## config.mk

```make
export PLATFORM = asap7
export DESIGN_NAME = parking_gate_ctrl_flat
export DESIGN_NICKNAME = d
export VERILOG_FILES = /design/src/rtl/parking_gate_ctrl_pkg.sv /design/src/rtl/parking_gate_ctrl_if.sv /design/src/rtl/parking_gate_ctrl_free_slot_finder.sv /design/src/rtl/parking_gate_ctrl.sv /design/src/flat_wrapper.sv
export SDC_FILE = /design/constraint.sdc
export NUM_CORES = 1
export LEC_CHECK = 0
export BUFFER_PORTS_ARGS = -buffer_cell BUFx4_ASAP7_75t_R
export CELL_PAD_IN_SITES_DETAIL_PLACEMENT = 0
export CELL_PAD_IN_SITES_GLOBAL_PLACEMENT = 1
export CORE_MARGIN = 1.2
export CORE_UTILIZATION = 47
export CORNER = TC
export DETAILED_ROUTE_END_ITERATION = 8
export PLACE_DENSITY_LB_ADDON = 0.1
export SLEW_MARGIN = 20
export SYNTH_ARGS = -nofsm -noshare
export SYNTH_HDL_FRONTEND = slang
export SYNTH_HIERARCHICAL = 1
export SYNTH_MINIMUM_KEEP_SIZE = 0
export SYNTH_SLANG_ARGS = --single-unit
```

## constraint.sdc

```tcl
# times in ps, capacitances in fF
create_clock -name clk -period 980 [get_ports clk]
set_input_delay 196 -clock clk [delete_from_list [all_inputs] [get_ports clk]]
set_output_delay 196 -clock clk [all_outputs]
set_load 2 [all_outputs]
```

## src/rtl/parking_gate_ctrl_pkg.sv

```systemverilog
// Shared types and defaults for the parking gate controller.
// Optional macro PARKING_OCC_COUNT_EN enables the registered occupancy count.
package parking_pkg;

  typedef enum logic [1:0] {
    IDLE,
    OPEN_IN,
    OPEN_OUT
  } gate_state_t;

  localparam int NUM_SLOTS_DEF        = 8;
  localparam int GATE_OPEN_CYCLES_DEF = 16;

endpackage

```

## src/rtl/parking_gate_ctrl_if.sv

```systemverilog
// Request/grant and status bundle between the gate and the controller.
// Carries occ_count only when PARKING_OCC_COUNT_EN is defined.
interface parking_gate_ctrl_if
  import parking_pkg::*;
#(
  parameter int NUM_SLOTS = NUM_SLOTS_DEF,
  parameter int SLOT_W    = $clog2(NUM_SLOTS)
) ();

  logic                 entry_req;
  logic                 exit_req;
  logic [SLOT_W-1:0]    exit_slot;
  logic                 pass_sensor;
  logic                 entry_ack;
  logic                 exit_ack;
  logic                 reject;
  logic                 exit_err;
  logic [SLOT_W-1:0]    assigned_slot;
  logic                 gate_open;
  logic                 busy;
  logic                 full;
  logic [NUM_SLOTS-1:0] slot_occupied;
`ifdef PARKING_OCC_COUNT_EN
  logic [SLOT_W:0]      occ_count;
`endif

  modport master (
`ifdef PARKING_OCC_COUNT_EN
    input  occ_count,
`endif
    output entry_req,
    output exit_req,
    output exit_slot,
    output pass_sensor,
    input  entry_ack,
    input  exit_ack,
    input  reject,
    input  exit_err,
    input  assigned_slot,
    input  gate_open,
    input  busy,
    input  full,
    input  slot_occupied
  );

  modport slave (
`ifdef PARKING_OCC_COUNT_EN
    output occ_count,
`endif
    input  entry_req,
    input  exit_req,
    input  exit_slot,
    input  pass_sensor,
    output entry_ack,
    output exit_ack,
    output reject,
    output exit_err,
    output assigned_slot,
    output gate_open,
    output busy,
    output full,
    output slot_occupied
  );

endinterface

```

## src/rtl/parking_gate_ctrl_free_slot_finder.sv

```systemverilog
// Lowest-zero priority encoder over the occupancy map.
// Does not depend on PARKING_OCC_COUNT_EN.
module free_slot_finder
  import parking_pkg::*;
#(
  parameter int NUM_SLOTS = NUM_SLOTS_DEF,
  parameter int SLOT_W    = $clog2(NUM_SLOTS)
) (
  input  logic [NUM_SLOTS-1:0] slot_occupied,
  output logic [SLOT_W-1:0]    slot,
  output logic                 any_free
);

  // Scan downward so the lowest free index is written last.
  always_comb begin
    slot     = '0;
    any_free = 1'b0;
    for (int i = NUM_SLOTS - 1; i >= 0; i--) begin
      if (!slot_occupied[i]) begin
        slot     = SLOT_W'(i);
        any_free = 1'b1;
      end
    end
  end

endmodule

```

## src/rtl/parking_gate_ctrl.sv

```systemverilog
// Gate controller: arbitration, slot allocation, barrier FSM, occupancy.
// Define PARKING_OCC_COUNT_EN to add the registered occ_count output.
module parking_gate_ctrl
  import parking_pkg::*;
#(
  parameter int NUM_SLOTS        = NUM_SLOTS_DEF,
  parameter int SLOT_W           = $clog2(NUM_SLOTS),
  parameter int GATE_OPEN_CYCLES = GATE_OPEN_CYCLES_DEF
) (
  input  logic                clk,
  input  logic                rst,
  parking_gate_ctrl_if.slave  bus
);

  localparam int TW = (GATE_OPEN_CYCLES > 2) ?
                      $clog2(GATE_OPEN_CYCLES) : 1;
  localparam logic [TW-1:0] T_LAST = TW'(GATE_OPEN_CYCLES - 1);

  gate_state_t          state;
  logic [TW-1:0]        timer;
  logic [SLOT_W-1:0]    exit_slot_q;
  logic [SLOT_W-1:0]    free_slot;
  logic                 any_free;

  free_slot_finder #(
    .NUM_SLOTS (NUM_SLOTS),
    .SLOT_W    (SLOT_W)
  ) u_finder (
    .slot_occupied (bus.slot_occupied),
    .slot          (free_slot),
    .any_free      (any_free)
  );

`ifdef PARKING_OCC_COUNT_EN
  assign bus.full = (bus.occ_count == (SLOT_W+1)'(NUM_SLOTS));
`else
  assign bus.full = &bus.slot_occupied;
`endif

  assign bus.busy = (state != IDLE);

  always_ff @(posedge clk) begin
    if (rst) begin
      state             <= IDLE;
      timer             <= '0;
      exit_slot_q       <= '0;
      bus.entry_ack     <= 1'b0;
      bus.exit_ack      <= 1'b0;
      bus.reject        <= 1'b0;
      bus.exit_err      <= 1'b0;
      bus.assigned_slot <= '0;
      bus.gate_open     <= 1'b0;
      bus.slot_occupied <= '0;
`ifdef PARKING_OCC_COUNT_EN
      bus.occ_count     <= '0;
`endif
    end else begin
      bus.entry_ack <= 1'b0;
      bus.exit_ack  <= 1'b0;
      bus.reject    <= 1'b0;
      bus.exit_err  <= 1'b0;
      unique case (state)
        IDLE: begin
          priority case (1'b1)
            bus.exit_req && bus.slot_occupied[bus.exit_slot]: begin
              bus.exit_ack <= 1'b1;
              exit_slot_q  <= bus.exit_slot;
              timer        <= '0;
              state        <= OPEN_OUT;
            end
            bus.exit_req: bus.exit_err <= 1'b1;
            bus.entry_req && !bus.full && any_free: begin
              bus.entry_ack     <= 1'b1;
              bus.assigned_slot <= free_slot;
              timer             <= '0;
              state             <= OPEN_IN;
            end
            bus.entry_req: bus.reject <= 1'b1;
            default: ;
          endcase
        end
        OPEN_IN, OPEN_OUT: begin
          // The ack cycle keeps the barrier shut; it opens one cycle later.
          if (bus.pass_sensor) begin
            if (state == OPEN_IN) begin
              bus.slot_occupied[bus.assigned_slot] <= 1'b1;
`ifdef PARKING_OCC_COUNT_EN
              bus.occ_count <= bus.occ_count + 1'b1;
`endif
            end else begin
              bus.slot_occupied[exit_slot_q] <= 1'b0;
`ifdef PARKING_OCC_COUNT_EN
              bus.occ_count <= bus.occ_count - 1'b1;
`endif
            end
            bus.gate_open <= 1'b0;
            timer         <= '0;
            state         <= IDLE;
          end else if (!bus.gate_open) begin
            bus.gate_open <= 1'b1;
          end else if (timer == T_LAST) begin
            bus.gate_open <= 1'b0;
            timer         <= '0;
            state         <= IDLE;
          end else begin
            timer <= timer + 1'b1;
          end
        end
        default: state <= IDLE;
      endcase
    end
  end

endmodule
```

## src/flat_wrapper.sv

```systemverilog
// flat-port wrapper written by rule: the top's interface ports become plain ports
module parking_gate_ctrl_flat import parking_pkg::*;
#(
  parameter int NUM_SLOTS        = NUM_SLOTS_DEF,
  parameter int SLOT_W           = $clog2(NUM_SLOTS),
  parameter int GATE_OPEN_CYCLES = GATE_OPEN_CYCLES_DEF
)
  (clk, rst, bus_entry_req, bus_exit_req, bus_exit_slot, bus_pass_sensor, bus_entry_ack, bus_exit_ack, bus_reject, bus_exit_err, bus_assigned_slot, bus_gate_open, bus_busy, bus_full, bus_slot_occupied);
  parking_gate_ctrl_if #(.NUM_SLOTS(NUM_SLOTS), .SLOT_W(SLOT_W)) bus_i ();
  input  logic clk;
  input  logic rst;
  input wire logic [$bits(bus_i.entry_req)-1:0] bus_entry_req;
  input wire logic [$bits(bus_i.exit_req)-1:0] bus_exit_req;
  input wire logic [$bits(bus_i.exit_slot)-1:0] bus_exit_slot;
  input wire logic [$bits(bus_i.pass_sensor)-1:0] bus_pass_sensor;
  output wire logic [$bits(bus_i.entry_ack)-1:0] bus_entry_ack;
  output wire logic [$bits(bus_i.exit_ack)-1:0] bus_exit_ack;
  output wire logic [$bits(bus_i.reject)-1:0] bus_reject;
  output wire logic [$bits(bus_i.exit_err)-1:0] bus_exit_err;
  output wire logic [$bits(bus_i.assigned_slot)-1:0] bus_assigned_slot;
  output wire logic [$bits(bus_i.gate_open)-1:0] bus_gate_open;
  output wire logic [$bits(bus_i.busy)-1:0] bus_busy;
  output wire logic [$bits(bus_i.full)-1:0] bus_full;
  output wire logic [$bits(bus_i.slot_occupied)-1:0] bus_slot_occupied;
  assign bus_i.entry_req = bus_entry_req;
  assign bus_i.exit_req = bus_exit_req;
  assign bus_i.exit_slot = bus_exit_slot;
  assign bus_i.pass_sensor = bus_pass_sensor;
  assign bus_entry_ack = bus_i.entry_ack;
  assign bus_exit_ack = bus_i.exit_ack;
  assign bus_reject = bus_i.reject;
  assign bus_exit_err = bus_i.exit_err;
  assign bus_assigned_slot = bus_i.assigned_slot;
  assign bus_gate_open = bus_i.gate_open;
  assign bus_busy = bus_i.busy;
  assign bus_full = bus_i.full;
  assign bus_slot_occupied = bus_i.slot_occupied;
  parking_gate_ctrl #(.NUM_SLOTS(NUM_SLOTS), .SLOT_W(SLOT_W), .GATE_OPEN_CYCLES(GATE_OPEN_CYCLES)) u_core (.clk(clk), .rst(rst), .bus(bus_i));
endmodule
```

==> metrics.md, run 1 <==
| Metric | Value |
|---|---|
| DR pass1 iterations | `3` |
| Antenna Nets Post-Route | `0` |
| Worst Setup SP | `u_core/bus.slot_occupied[0]` |
| Worst path cell trace | `OR4x1, NOR2x1, BUFx4` |
| Sum of negative setup slack | `0 ps` |
| Drt initial violations | `12` |
| CTS root buf | `BUFx2` |
| Area of the mapped netlist | `21.74 um^2` |
| HPWL Detailed | `341.9 um` |
| H-tree Lvls | `1` |
| Fmax | `2452 MHz` |
| Critical Path Source Type | `flip-flop` |
| Post-CTS Setup Inserts | `0` |
| Post-synth top area share | `0.3353` |
| CTS tree | `done` |
| Largest net degree at the start of global routing | `16` |
| Setup violators final | `0` |
| Hold path start | `u_core/timer[3]` |
| WS Path Type | `reg2out` |
| Critical Path Slowest Stage Cell | `DFFHQNx1` |
| Share of cells above drive strength 1 | `0.3493` |
| Worst-Skew Late Latency | `50 ps` |
| DR vias | `1649` |
| List of most frequent post-synthesis cells | `INVx1, DFFHQNx1, NAND2x1` |
| FFs w/ async S/R, synth | `0` |
| Clock Sinks | `25` |
| Core Area | `43.74 um^2` |
| Multi-input logic area | `12.17 um^2` |
| Global route total overflow | `0` |
| Cell taking the most area after synthesis | `DFFHQNx1` |
| Total chip power | `56.62 uW` |
| Diodes inserted | `0` |
| Largest cells by area after synthesis | `DFFHQNx1, INVx1, NAND2x1` |
| CP max stage delay | `74 ps` |
| Layout Utilization | `0.5783` |
| Inserted Clock Buffers | `3` |
| Site Rows | `24` |
| Slew Limit Fails | `0` |
| Number of global-route vias before repair | `1617` |
| Final clock skew | `5.224 ps` |
| Critical Path Fanout Max | `4` |
| Fin cells | `257` |
| Die Area | `84.64 um^2` |
| Routed wire length per instance | `1.661 um` |
| Syn_area_per_cell | `0.1156 um^2` |
| Minimum clock period | `407.8 ps` |
| Yosys cell types | `34` |
| CP Capture Type | `primary output` |
| Relative slew slack | `0.7248` |
| Cells after Synth | `188` |
| Maximum VDD drop | `0.4943 mV` |
| Worst EP required | `784 ps` |
| Max cap viols | `0` |
| Hold Path Class | `reg2reg` |
| Global-route wire length before repair | `719 um` |
| Syn_nets | `196` |
| Pleak | `23.53 nW` |
| Clock-pin slew on the worst setup and hold paths | `42 ps` |
| Total wire length | `427 um` |
| Post-route DRC | `0` |
| Slew @ Worst Pin | `88.05 ps` |
| Gr usage total | `0.06423` |
| Pwr per Cell Area | `2238 nW/um^2` |
| Post_cts resized | `0` |
| Outcome | `completed` |
| Die Span X | `9.200 um` |
| IO Port Bufs | `25` |
| Cell with the most instances after synthesis | `INVx1` |
| Total I/O pin count | `26` |
| Via/cell ratio | `6.416` |
| Cts hold-fix bufs | `0` |
| Die height | `9.200 um` |
| Fin crit share | `0.4162` |
| RR Startpoint | `u_core/bus.slot_occupied[5]` |
| CTS max path bufs | `2` |
| Crit path DAT | `212 ps` |
| Unrepaired setup endpoints after global routing | `false` |
| Reg area | `7.290 um^2` |
| Ys Warns | `34` |
| Final Hold Fails | `0` |
| Nets | `218` |
| # fillers | `262` |
| Sequential fraction of the synthesis area | `0.3353` |
| Synth Flop Type | `DFFHQNx1` |
| Initial core utilization | `0.4970` |
| Flops & latches, synth | `25` |
| Synth-to-layout area growth | `16.36%` |
| DP Cell Count | `253` |
| Placer Congestion | `0.5211` |
-- worst paths after layout --
path | end | slack (ps) | depth (start not counted)
min reg2reg | u_core/timer[3] | 76 | 2
max reg2reg | u_core/timer[2] | 634 | 10
max | bus_full | 572 | 3
min | u_core/timer[3] | 76 | 2
-- cells in the final DEF (no fill, tap or decap), drive strengths merged --
cell,n
AO32,2
OA22,2
BUF,29
AO33,2
AOI211,1
OAI21,2
AOI21,5
AO21,10
AO221,2
OA211,8
NOR2,10
OR3,9
XOR2,1
XNOR2,1
AND5,4
OR2,2
AND4,6
OA21,9
AND2,11
DFFHQN,25
NAND2,15
AND3,10
OR4,7
INV,36
-- routing by layer --
metal / global-route usage / routed length (um) / vias to the layer above
M3: 0.1338 / 212 / 72
M5: 0.01964 / 14 / 0
M2: 0.1365 / 172 / 875
M7: 0 / 0 / -
M4: 0.01937 / 27 / 16
M6: 0 / 0 / 0
M1: - / - / 686
-- worst max-delay path, delay by kind of cell, from the launching register on --
kind / cells / cell delay, ps
buffers and inverters: 1 / 26
AND/OR/NAND/NOR: 2 / 61
flip-flops: 1 / 74
-- cell type report --
cell class | count | share of cell area
Inverter | 36 | 0.06282
Multi-Input combinational cell | 119 | 0.4813
Clock buffer | 4 | 0.01153
Tap cell | 48 | 0.05533
Sequential cell | 25 | 0.2882
Timing Repair Buffer | 25 | 0.1009
-- state kept, by name (all words and copies together) (netlist names) --
register and count:
u_core/bus.exit_err 1, u_core/bus.gate_open 1, u_core/bus.exit_ack 1, u_core/bus.slot_occupied 8
u_core/bus.reject 1, u_core/bus.assigned_slot 3, u_core/exit_slot_q 3, u_core/state 2
u_core/timer 4, u_core/bus.entry_ack 1
-- stage by stage --
step | worst slack, ps | instance area, um^2 | hold WS, ps
3_3_place_gp | 559.8 | 25.00 | 75.60
4_1_cts | 569.6 | 25.30 | 75.48
3_5_place_dp | 555.9 | 25.00 | 76.40
6_report | 572.2 | 25.30 | 75.71
5_1_grt | 562.1 | 25.30 | 78.50
2_1_floorplan | 600.3 | 21.74 | 70.44
-- kinds of logic (layout without fill, tap and decap cells) --
| group | count (synthesis) | after routing | synth area share |
|---|---|---|---|
| buf+inv | 44 | 65 | 0.1046 |
| flops | 25 | 25 | 0.3353 |
| xor+xnor | 2 | 2 | 0.01476 |
| compound gates | 43 | 43 | 0.2233 |
| simple gates | 74 | 74 | 0.3219 |
-- report_power, final --
group / leakage, nW / switching [mW] / internal, mW / total [mW]
logic: 17.7 / 0.00563 / 0.00551 / 0.0112
clock network: 0.273 / 0.00870 / 0.00418 / 0.0129
registers: 5.52 / 0.00131 / 0.0313 / 0.0326
total: 23.5 / 0.0156 / 0.0410 / 0.0566
Power figures use the tool's default switching activity.
==> run 2: changes to the inputs <==
--- a/config.mk
+++ b/config.mk
@@ -9,7 +9,7 @@
 export CELL_PAD_IN_SITES_DETAIL_PLACEMENT = 0
 export CELL_PAD_IN_SITES_GLOBAL_PLACEMENT = 1
 export CORE_MARGIN = 1.2
-export CORE_UTILIZATION = 47
+export CORE_UTILIZATION = 44
 export CORNER = TC
 export DETAILED_ROUTE_END_ITERATION = 8
 export PLACE_DENSITY_LB_ADDON = 0.1
==> constraint.sdc (replaced) <==
# times in ps, capacitances in fF
create_clock -name clk -period 392 [get_ports clk]
set_input_delay 78.4 -clock clk [delete_from_list [all_inputs] [get_ports clk]]
set_output_delay 78.4 -clock clk [all_outputs]
set_load 2 [all_outputs]
==> run 2 against run 1 <==
  * Die area increased by 5.0%
  * Sequential share of layout area decreased by 0.066 points
  * Worst setup slack worse by 520 ps
  * Critical path depth is 7 higher
  * Utilization decreased by 3.9 points
  * Sequential power increased by 150%
  * Register-to-register slack lost 580 ps
  * Non-clock buffer count unchanged
  * Power rose to 2.5 times the previous value
  * Critical endpoint is now u_core/timer[2]
  * Largest power group unchanged
==> metrics.md, run 2 (synthesis gave the netlist of run 1 again) <==
| Metric | Value |
|---|---|
| Outcome | `completed (unchanged)` |
| Clock-pin slew on the worst setup and hold paths | `42 ps (about the same)` |
| Drt initial violations | `32 (was 12)` |
| Multi-input logic area | `12.17 um^2 (unchanged)` |
| Worst-Skew Late Latency | `50 ps (about the same)` |
| Sum of negative setup slack | `0 ps (unchanged)` |
| Final Hold Fails | `0 (unchanged)` |
| Die Area | `88.89 um^2 (was 84.64 um^2)` |
| CP max stage delay | `68 ps (was 74 ps)` |
| Crit path DAT | `378 ps (was 212 ps)` |
| Combinational Power Share | `0.196 (was 0.197)` |
| Final clock skew | `4.578 ps (was 5.224 ps)` |
| CP Capture Type | `flip-flop (was primary output)` |
| Post-route DRC | `0 (unchanged)` |
| CTS root buf | `BUFx2 (unchanged)` |
| Fin crit share | `0.8633` |
| CTS max path bufs | `2 (unchanged)` |
| Site Rows | `25 (was 24)` |
| Largest regs | `u_core/bus.slot_occupied (8), u_core/timer (4) (unchanged)` |
| Cts hold-fix bufs | `0 (unchanged)` |
| Initial core utilization | `0.4623 (was 0.4970)` |
| Most frequent cells in the layout | `INVx1, BUFx4, DFFHQNx1 (unchanged)` |
| Hold Path Class | `in2reg (was reg2reg)` |
| Post-CTS Setup Inserts | `0 (unchanged)` |
| Worst EP required | `431 ps (was 784 ps)` |
| Switching part of the total | `0.2800 (was 0.2763)` |
| Relative slew slack | `0.7189 (was 0.7248)` |
| Global-route wire length before repair | `690 um (was 719 um)` |
| Total wire length | `423 um (was 427 um)` |
| Diodes inserted | `0 (unchanged)` |
| Die Span X | `9.428 um (was 9.200 um)` |
| Most common cell after layout, fill and taps aside | `INVx1 (unchanged)` |
| Number of flip-flops under the largest register name | `8 (unchanged)` |
| Reg area | `7.290 um^2 (unchanged)` |
| Post_cts resized | `0 (unchanged)` |
| Largest net degree at the start of global routing | `16 (unchanged)` |
| Fmax | `2955 MHz` |
| Minimum clock period | `338.4 ps` |
| CP bufs+invs | `2 (was 1)` |
| Slew @ Worst Pin | `89.94 ps (was 88.05 ps)` |
| Worst path cell trace | `INVx1, AND4x1, AND5x1, INVx2, AND2x2, OAI21x1, OR3x2, AND2x4, AND3x1, AO221x2 (was OR4x1, NOR2x1, BUFx4)` |
| DR vias | `1640 (was 1649)` |
| Clock Sinks | `25 (unchanged)` |
| Maximum VDD drop | `1.499 mV (was 0.4943 mV)` |
| Nets | `218 (unchanged)` |
| Synth-to-layout area growth | `16.63% (was 16.36%)` |
| Critical Path Fanout Max | `10 (was 4)` |
| Placer Congestion | `0.5371 (was 0.5211)` |
| Number of global-route vias before repair | `1517 (was 1617)` |
| WS Path Type | `reg2reg (was reg2out)` |
| DR pass1 iterations | `4 (was 3)` |
| Share of cells above drive strength 1 | `0.3493 (unchanged)` |
| Unrepaired setup endpoints after global routing | `false (unchanged)` |
| P_sw | `39.83 uW (was 15.64 uW)` |
| Die height | `9.428 um (was 9.200 um)` |
| Gr usage total | `0.06044 (was 0.06423)` |
| CTS tree | `done (unchanged)` |
| Pleak | `23.53 nW (unchanged)` |
| HPWL Detailed | `335 um (was 341.9 um)` |
| Total I/O pin count | `26 (unchanged)` |
| H-tree Lvls | `1 (unchanged)` |
| Setup violators final | `0 (unchanged)` |
| Clock share of power | `0.232 (was 0.228)` |
| Core Area | `47.02 um^2 (was 43.74 um^2)` |
| Slew Limit Fails | `0 (unchanged)` |
| Sequential share of power | `0.572 (was 0.575)` |
| Antenna Nets Post-Route | `0 (unchanged)` |
| Crit path max-delay family | `simple AND/OR/NAND/NOR gates (was flip-flops)` |
| Max cap viols | `0 (unchanged)` |
| Critical Path Source Type | `flip-flop (unchanged)` |
| Internal power | `102.4 uW (was 40.96 uW)` |
| Critical Path Slowest Stage Cell | `DFFHQNx1 (unchanged)` |
| Via/cell ratio | `6.332 (was 6.416)` |
| Total chip power | `142.2 uW (was 56.62 uW)` |
| IO Port Bufs | `25 (unchanged)` |
| Top reg by flops | `u_core/bus.slot_occupied (unchanged)` |
| Global route total overflow | `0 (unchanged)` |
| Inserted Clock Buffers | `3 (unchanged)` |
| Pwr per Cell Area | `5610 nW/um^2 (was 2238 nW/um^2)` |
| Routed wire length per instance | `1.633 um (was 1.661 um)` |
| # fillers | `283 (was 262)` |
[run 2: cell counts in the layout (fill, tap and decap cells not counted)]
Identical to the previous run, type by type.
[run 2: final timing paths]
| check | cells after the start | from | slack, ps | endpoint |
|---|---|---|---|---|
| worst max-delay path | 10 | u_core/bus.slot_occupied[5] | 54 | u_core/timer[2] |
| worst min-delay path | 2 | bus_entry_req | 46 | u_core/bus.reject |
| worst max register to register | 10 | u_core/bus.slot_occupied[5] | 54 | u_core/timer[2] |
| worst min register to register | 2 | u_core/bus.slot_occupied[7] | 72 | u_core/bus.slot_occupied[7] |
[run 2: power groups by stage]
stage                     clock network (mW)  registers [mW]  logic [mW]
after global routing                  0.0357          0.0816      0.0294
after detailed placement                   0          0.0848      0.0280
final                                 0.0330          0.0814      0.0279
after CTS                             0.0336          0.0814      0.0280
after global placement                     0          0.0848      0.0279
after floorplan                            0          0.0835      0.0232
[run 2: area by class of cell]
class / instances / share of cell area
flip-flops and latches: 25 / 0.2875
inverters: 36 / 0.06268
well taps: 50 / 0.05750
repair buffers: 25 / 0.1006
multi-input cells: 119 / 0.4802
clock buffers: 4 / 0.01150
[run 2: metrics by stage]
step / hold slack (ps) / worst slack [ps] / util / std cells / area, um^2
floorplan: 70.44 / 58.99 / - / 188 / 21.74
finish: 45.98 / 53.57 / 0.5392 / 259 / 25.35
global placement: 73.56 / 60.36 / 0.5330 / 255 / 25.06
CTS: 45.24 / 55.33 / 0.5392 / 259 / 25.35
global route: 43.04 / 43.62 / 0.5392 / 259 / 25.35
detailed placement: 73.12 / 57.94 / 0.5330 / 255 / 25.06
[run 2: worst reg2reg max path: stages, from the launching register on]
cell,delay (ps)
DFFHQNx1,68
INVx1,27
AND4x1,37
AND5x1,45
INVx2,8
AND2x2,20
OAI21x1,10
OR3x2,37
AND2x4,29
AND3x1,25
AO221x2,21
[run 2: routing by layer]
metal	GRT usage	routed length (um)	vias up
M7	0	0	-
M6	0	0	0
M5	0.01975	13	0
M4	0.02083	30	18
M3	0.1154	195	64
M2	0.1371	183	872
M1	-	-	686
==> run 3: changes to the inputs <==
--- a/config.mk
+++ b/config.mk
@@ -5,13 +5,13 @@
 export SDC_FILE = /design/constraint.sdc
 export NUM_CORES = 1
 export LEC_CHECK = 0
-export BUFFER_PORTS_ARGS = -buffer_cell BUFx4_ASAP7_75t_R
 export CELL_PAD_IN_SITES_DETAIL_PLACEMENT = 0
 export CELL_PAD_IN_SITES_GLOBAL_PLACEMENT = 1
 export CORE_MARGIN = 1.2
-export CORE_UTILIZATION = 44
+export CORE_UTILIZATION = 48
 export CORNER = TC
 export DETAILED_ROUTE_END_ITERATION = 8
+export DONT_BUFFER_PORTS = 1
 export PLACE_DENSITY_LB_ADDON = 0.1
 export SLEW_MARGIN = 20
 export SYNTH_ARGS = -nofsm -noshare
==> run 3 against run 2 <==
  * Cell area is 10% lower
  * Via count decreased by 3.8%
  * First-iteration DRC count unchanged
  * Utilization shrank 1.1 points
  * Sequential share of layout area is 3.3 points higher
  * Critical path depth is the same
  * Clock skew decreased by 0.44 ps
  * Largest cell class unchanged
==> metrics.md, run 3 (synthesis gave the netlist of run 1 again) <==
| Metric | Value |
|---|---|
| CTS tree | `done (unchanged)` |
| Antenna Nets Post-Route | `0 (unchanged)` |
| CTS max path bufs | `2 (unchanged)` |
| Maximum VDD drop | `1.577 mV (was 1.499 mV)` |
| RR Startpoint | `u_core/bus.slot_occupied[7] (was u_core/bus.slot_occupied[5])` |
| Share of cells above drive strength 1 | `0.2609 (was 0.3493)` |
| Slew @ Worst Pin | `88.72 ps (was 89.94 ps)` |
| R2R Setup Slk | `41 ps (was 54 ps)` |
| Number of global-route vias before repair | `1413 (was 1517)` |
| DR pass1 iterations | `3 (was 4)` |
| Die Span X | `9.129 um (was 9.428 um)` |
| Pleak | `18.93 nW (was 23.53 nW)` |
| Critical Path Source Type | `flip-flop (unchanged)` |
| Global-route wire length before repair | `665 um (was 690 um)` |
| Most frequent cells in the layout | `INVx1, DFFHQNx1, NAND2x1 (was INVx1, BUFx4, DFFHQNx1)` |
| Site Rows | `24 (was 25)` |
| Max cap viols | `0 (unchanged)` |
| Setup violators final | `0 (unchanged)` |
| Largest net degree at the start of global routing | `16 (unchanged)` |
| M4 WL post-DR | `46 um (was 30 um)` |
| H-tree Lvls | `1 (unchanged)` |
| Total I/O pin count | `26 (unchanged)` |
| Global route total overflow | `0 (unchanged)` |
| Critical Path Fanout Max | `10 (unchanged)` |
| Largest regs | `u_core/bus.slot_occupied (8), u_core/timer (4) (unchanged)` |
| Final Hold Fails | `0 (unchanged)` |
| Unrepaired setup endpoints after global routing | `false (unchanged)` |
| Final clock skew | `4.141 ps (was 4.578 ps)` |
| Total wire length | `408 um (was 423 um)` |
| Pwr per Cell Area | `5960 nW/um^2 (was 5610 nW/um^2)` |
| Nets | `193 (was 218)` |
| Core Area | `43.04 um^2 (was 47.02 um^2)` |
| Worst-Skew Late Latency | `49 ps (was 50 ps)` |
| Via/cell ratio | `6.797 (was 6.332)` |
| Clock-pin slew on the worst setup and hold paths | `41 ps (was 42 ps)` |
| FF-to-FF path depth | `10 (unchanged)` |
| IO Port Bufs | `0 (was 25)` |
| Minimum clock period | `351.2 ps (was 338.4 ps)` |
| Fin Hold WS | `13.87 ps (was 45.98 ps)` |
| Cts hold-fix bufs | `0 (unchanged)` |
| Number of flip-flops under the largest register name | `8 (unchanged)` |
| M2 WL | `159 um (was 183 um)` |
| Routed wire length per instance | `1.759 um (was 1.633 um)` |
| Top reg by flops | `u_core/bus.slot_occupied (unchanged)` |
| Diodes inserted | `0 (unchanged)` |
| WS Path Type | `reg2reg (unchanged)` |
| Hold Path Class | `in2reg (unchanged)` |
| Placer Congestion | `0.5331 (was 0.5371)` |
| Post-route DRC | `0 (unchanged)` |
| Die height | `9.129 um (was 9.428 um)` |
| Die Area | `83.34 um^2 (was 88.89 um^2)` |
| Inserted Clock Buffers | `3 (unchanged)` |
| Layout Utilization | `0.5285 (was 0.5392)` |
| Crit path DAT | `390 ps (was 378 ps)` |
| DR vias | `1577 (was 1640)` |
| Drt initial violations | `32 (unchanged)` |
| Hold EP | `u_core/bus.slot_occupied[7] (was u_core/bus.reject)` |
| CP Capture Type | `flip-flop (unchanged)` |
| Post-CTS Setup Inserts | `0 (unchanged)` |
| Gr usage total | `0.06038 (was 0.06044)` |
| M3 wire length | `187 um (was 195 um)` |
| Worst EP required | `431 ps (about the same)` |
| Relative slew slack | `0.7228 (was 0.7189)` |
| Hold path start | `rst (was bus_entry_req)` |
| Sum of negative setup slack | `0 ps (unchanged)` |
| Initial core utilization | `0.5051 (was 0.4623)` |
| Slew Limit Fails | `0 (unchanged)` |
| Post_cts resized | `0 (unchanged)` |
| HPWL Detailed | `323.7 um (was 335 um)` |
| Outcome | `completed (unchanged)` |
| Synth-to-layout area growth | `4.627% (was 16.63%)` |
| CTS root buf | `BUFx2 (unchanged)` |
| Fmax | `2848 MHz (was 2955 MHz)` |
| Most common cell after layout, fill and taps aside | `INVx1 (unchanged)` |
| Worst r2r dst | `u_core/timer[2] (unchanged)` |
| Clock Sinks | `25 (unchanged)` |
| Worst Hold Path Cells | `1 (was 2)` |
| Fin crit share | `0.8959 (was 0.8633)` |
run 3: changes by cell type in the layout (fill, tap and decap cells not counted):
cell | before | now
BUFx4 | 25 | 0
run 3: worst max-delay path by stage:
stage,to,startpoint,cells after the start
finish,u_core/timer[2],u_core/bus.slot_occupied[7],10
global route,u_core/timer[2],u_core/bus.slot_occupied[7],10
CTS,u_core/timer[2],u_core/bus.slot_occupied[7],10
detailed placement,u_core/timer[2],u_core/bus.slot_occupied[7],10
global placement,u_core/timer[2],u_core/bus.slot_occupied[7],10
floorplan,u_core/timer[2],u_core/bus.slot_occupied[7],11
run 3: layer usage:
layer,track usage,share of wire,up-vias
M1,-,-,636
M2,0.1318,0.39,819
M3,0.1142,0.46,104
M4,0.02854,0.11,18
M5,0.01929,0.034,0
M6,0,0,0
M7,0,0,-
run 3: where the power goes:
part           total, mW  internal [mW]  switching (mW)
logic             0.0214        0.00988          0.0115
registers         0.0814         0.0781         0.00325
clock network     0.0328         0.0105          0.0223
run 3: cell type report:
class                           count  area [um^2]
Sequential cell                    25        7.290
Inverter                           36        1.589
Clock buffer                        4       0.2916
Fill cell                         244        20.30
Multi-Input combinational cell    119        12.17
Tap cell                           48        1.400
run 3: critical path, stage by stage, from the launching register on:
cell and delay, ps:
DFFHQNx1 68, INVx1 34, AND4x1 41, AND5x1 46, INVx2 8, AND2x2 20, OAI21x1 11, OR3x2 37
AND2x4 28, AND3x1 25, AO221x2 21
run 3: through the flow:
stage | instances | worst slack [ps] | instance area, um^2 | total power, mW
2_1_floorplan | 188 | 58.99 | 21.74 | 0.1067
3_3_place_gp | 228 | 50.41 | 22.45 | 0.1062
3_5_place_dp | 228 | 45.21 | 22.45 | 0.1063
4_1_cts | 232 | 43.15 | 22.74 | 0.1361
5_1_grt | 232 | 30.03 | 22.74 | 0.1394
6_report | 232 | 40.82 | 22.74 | 0.1356
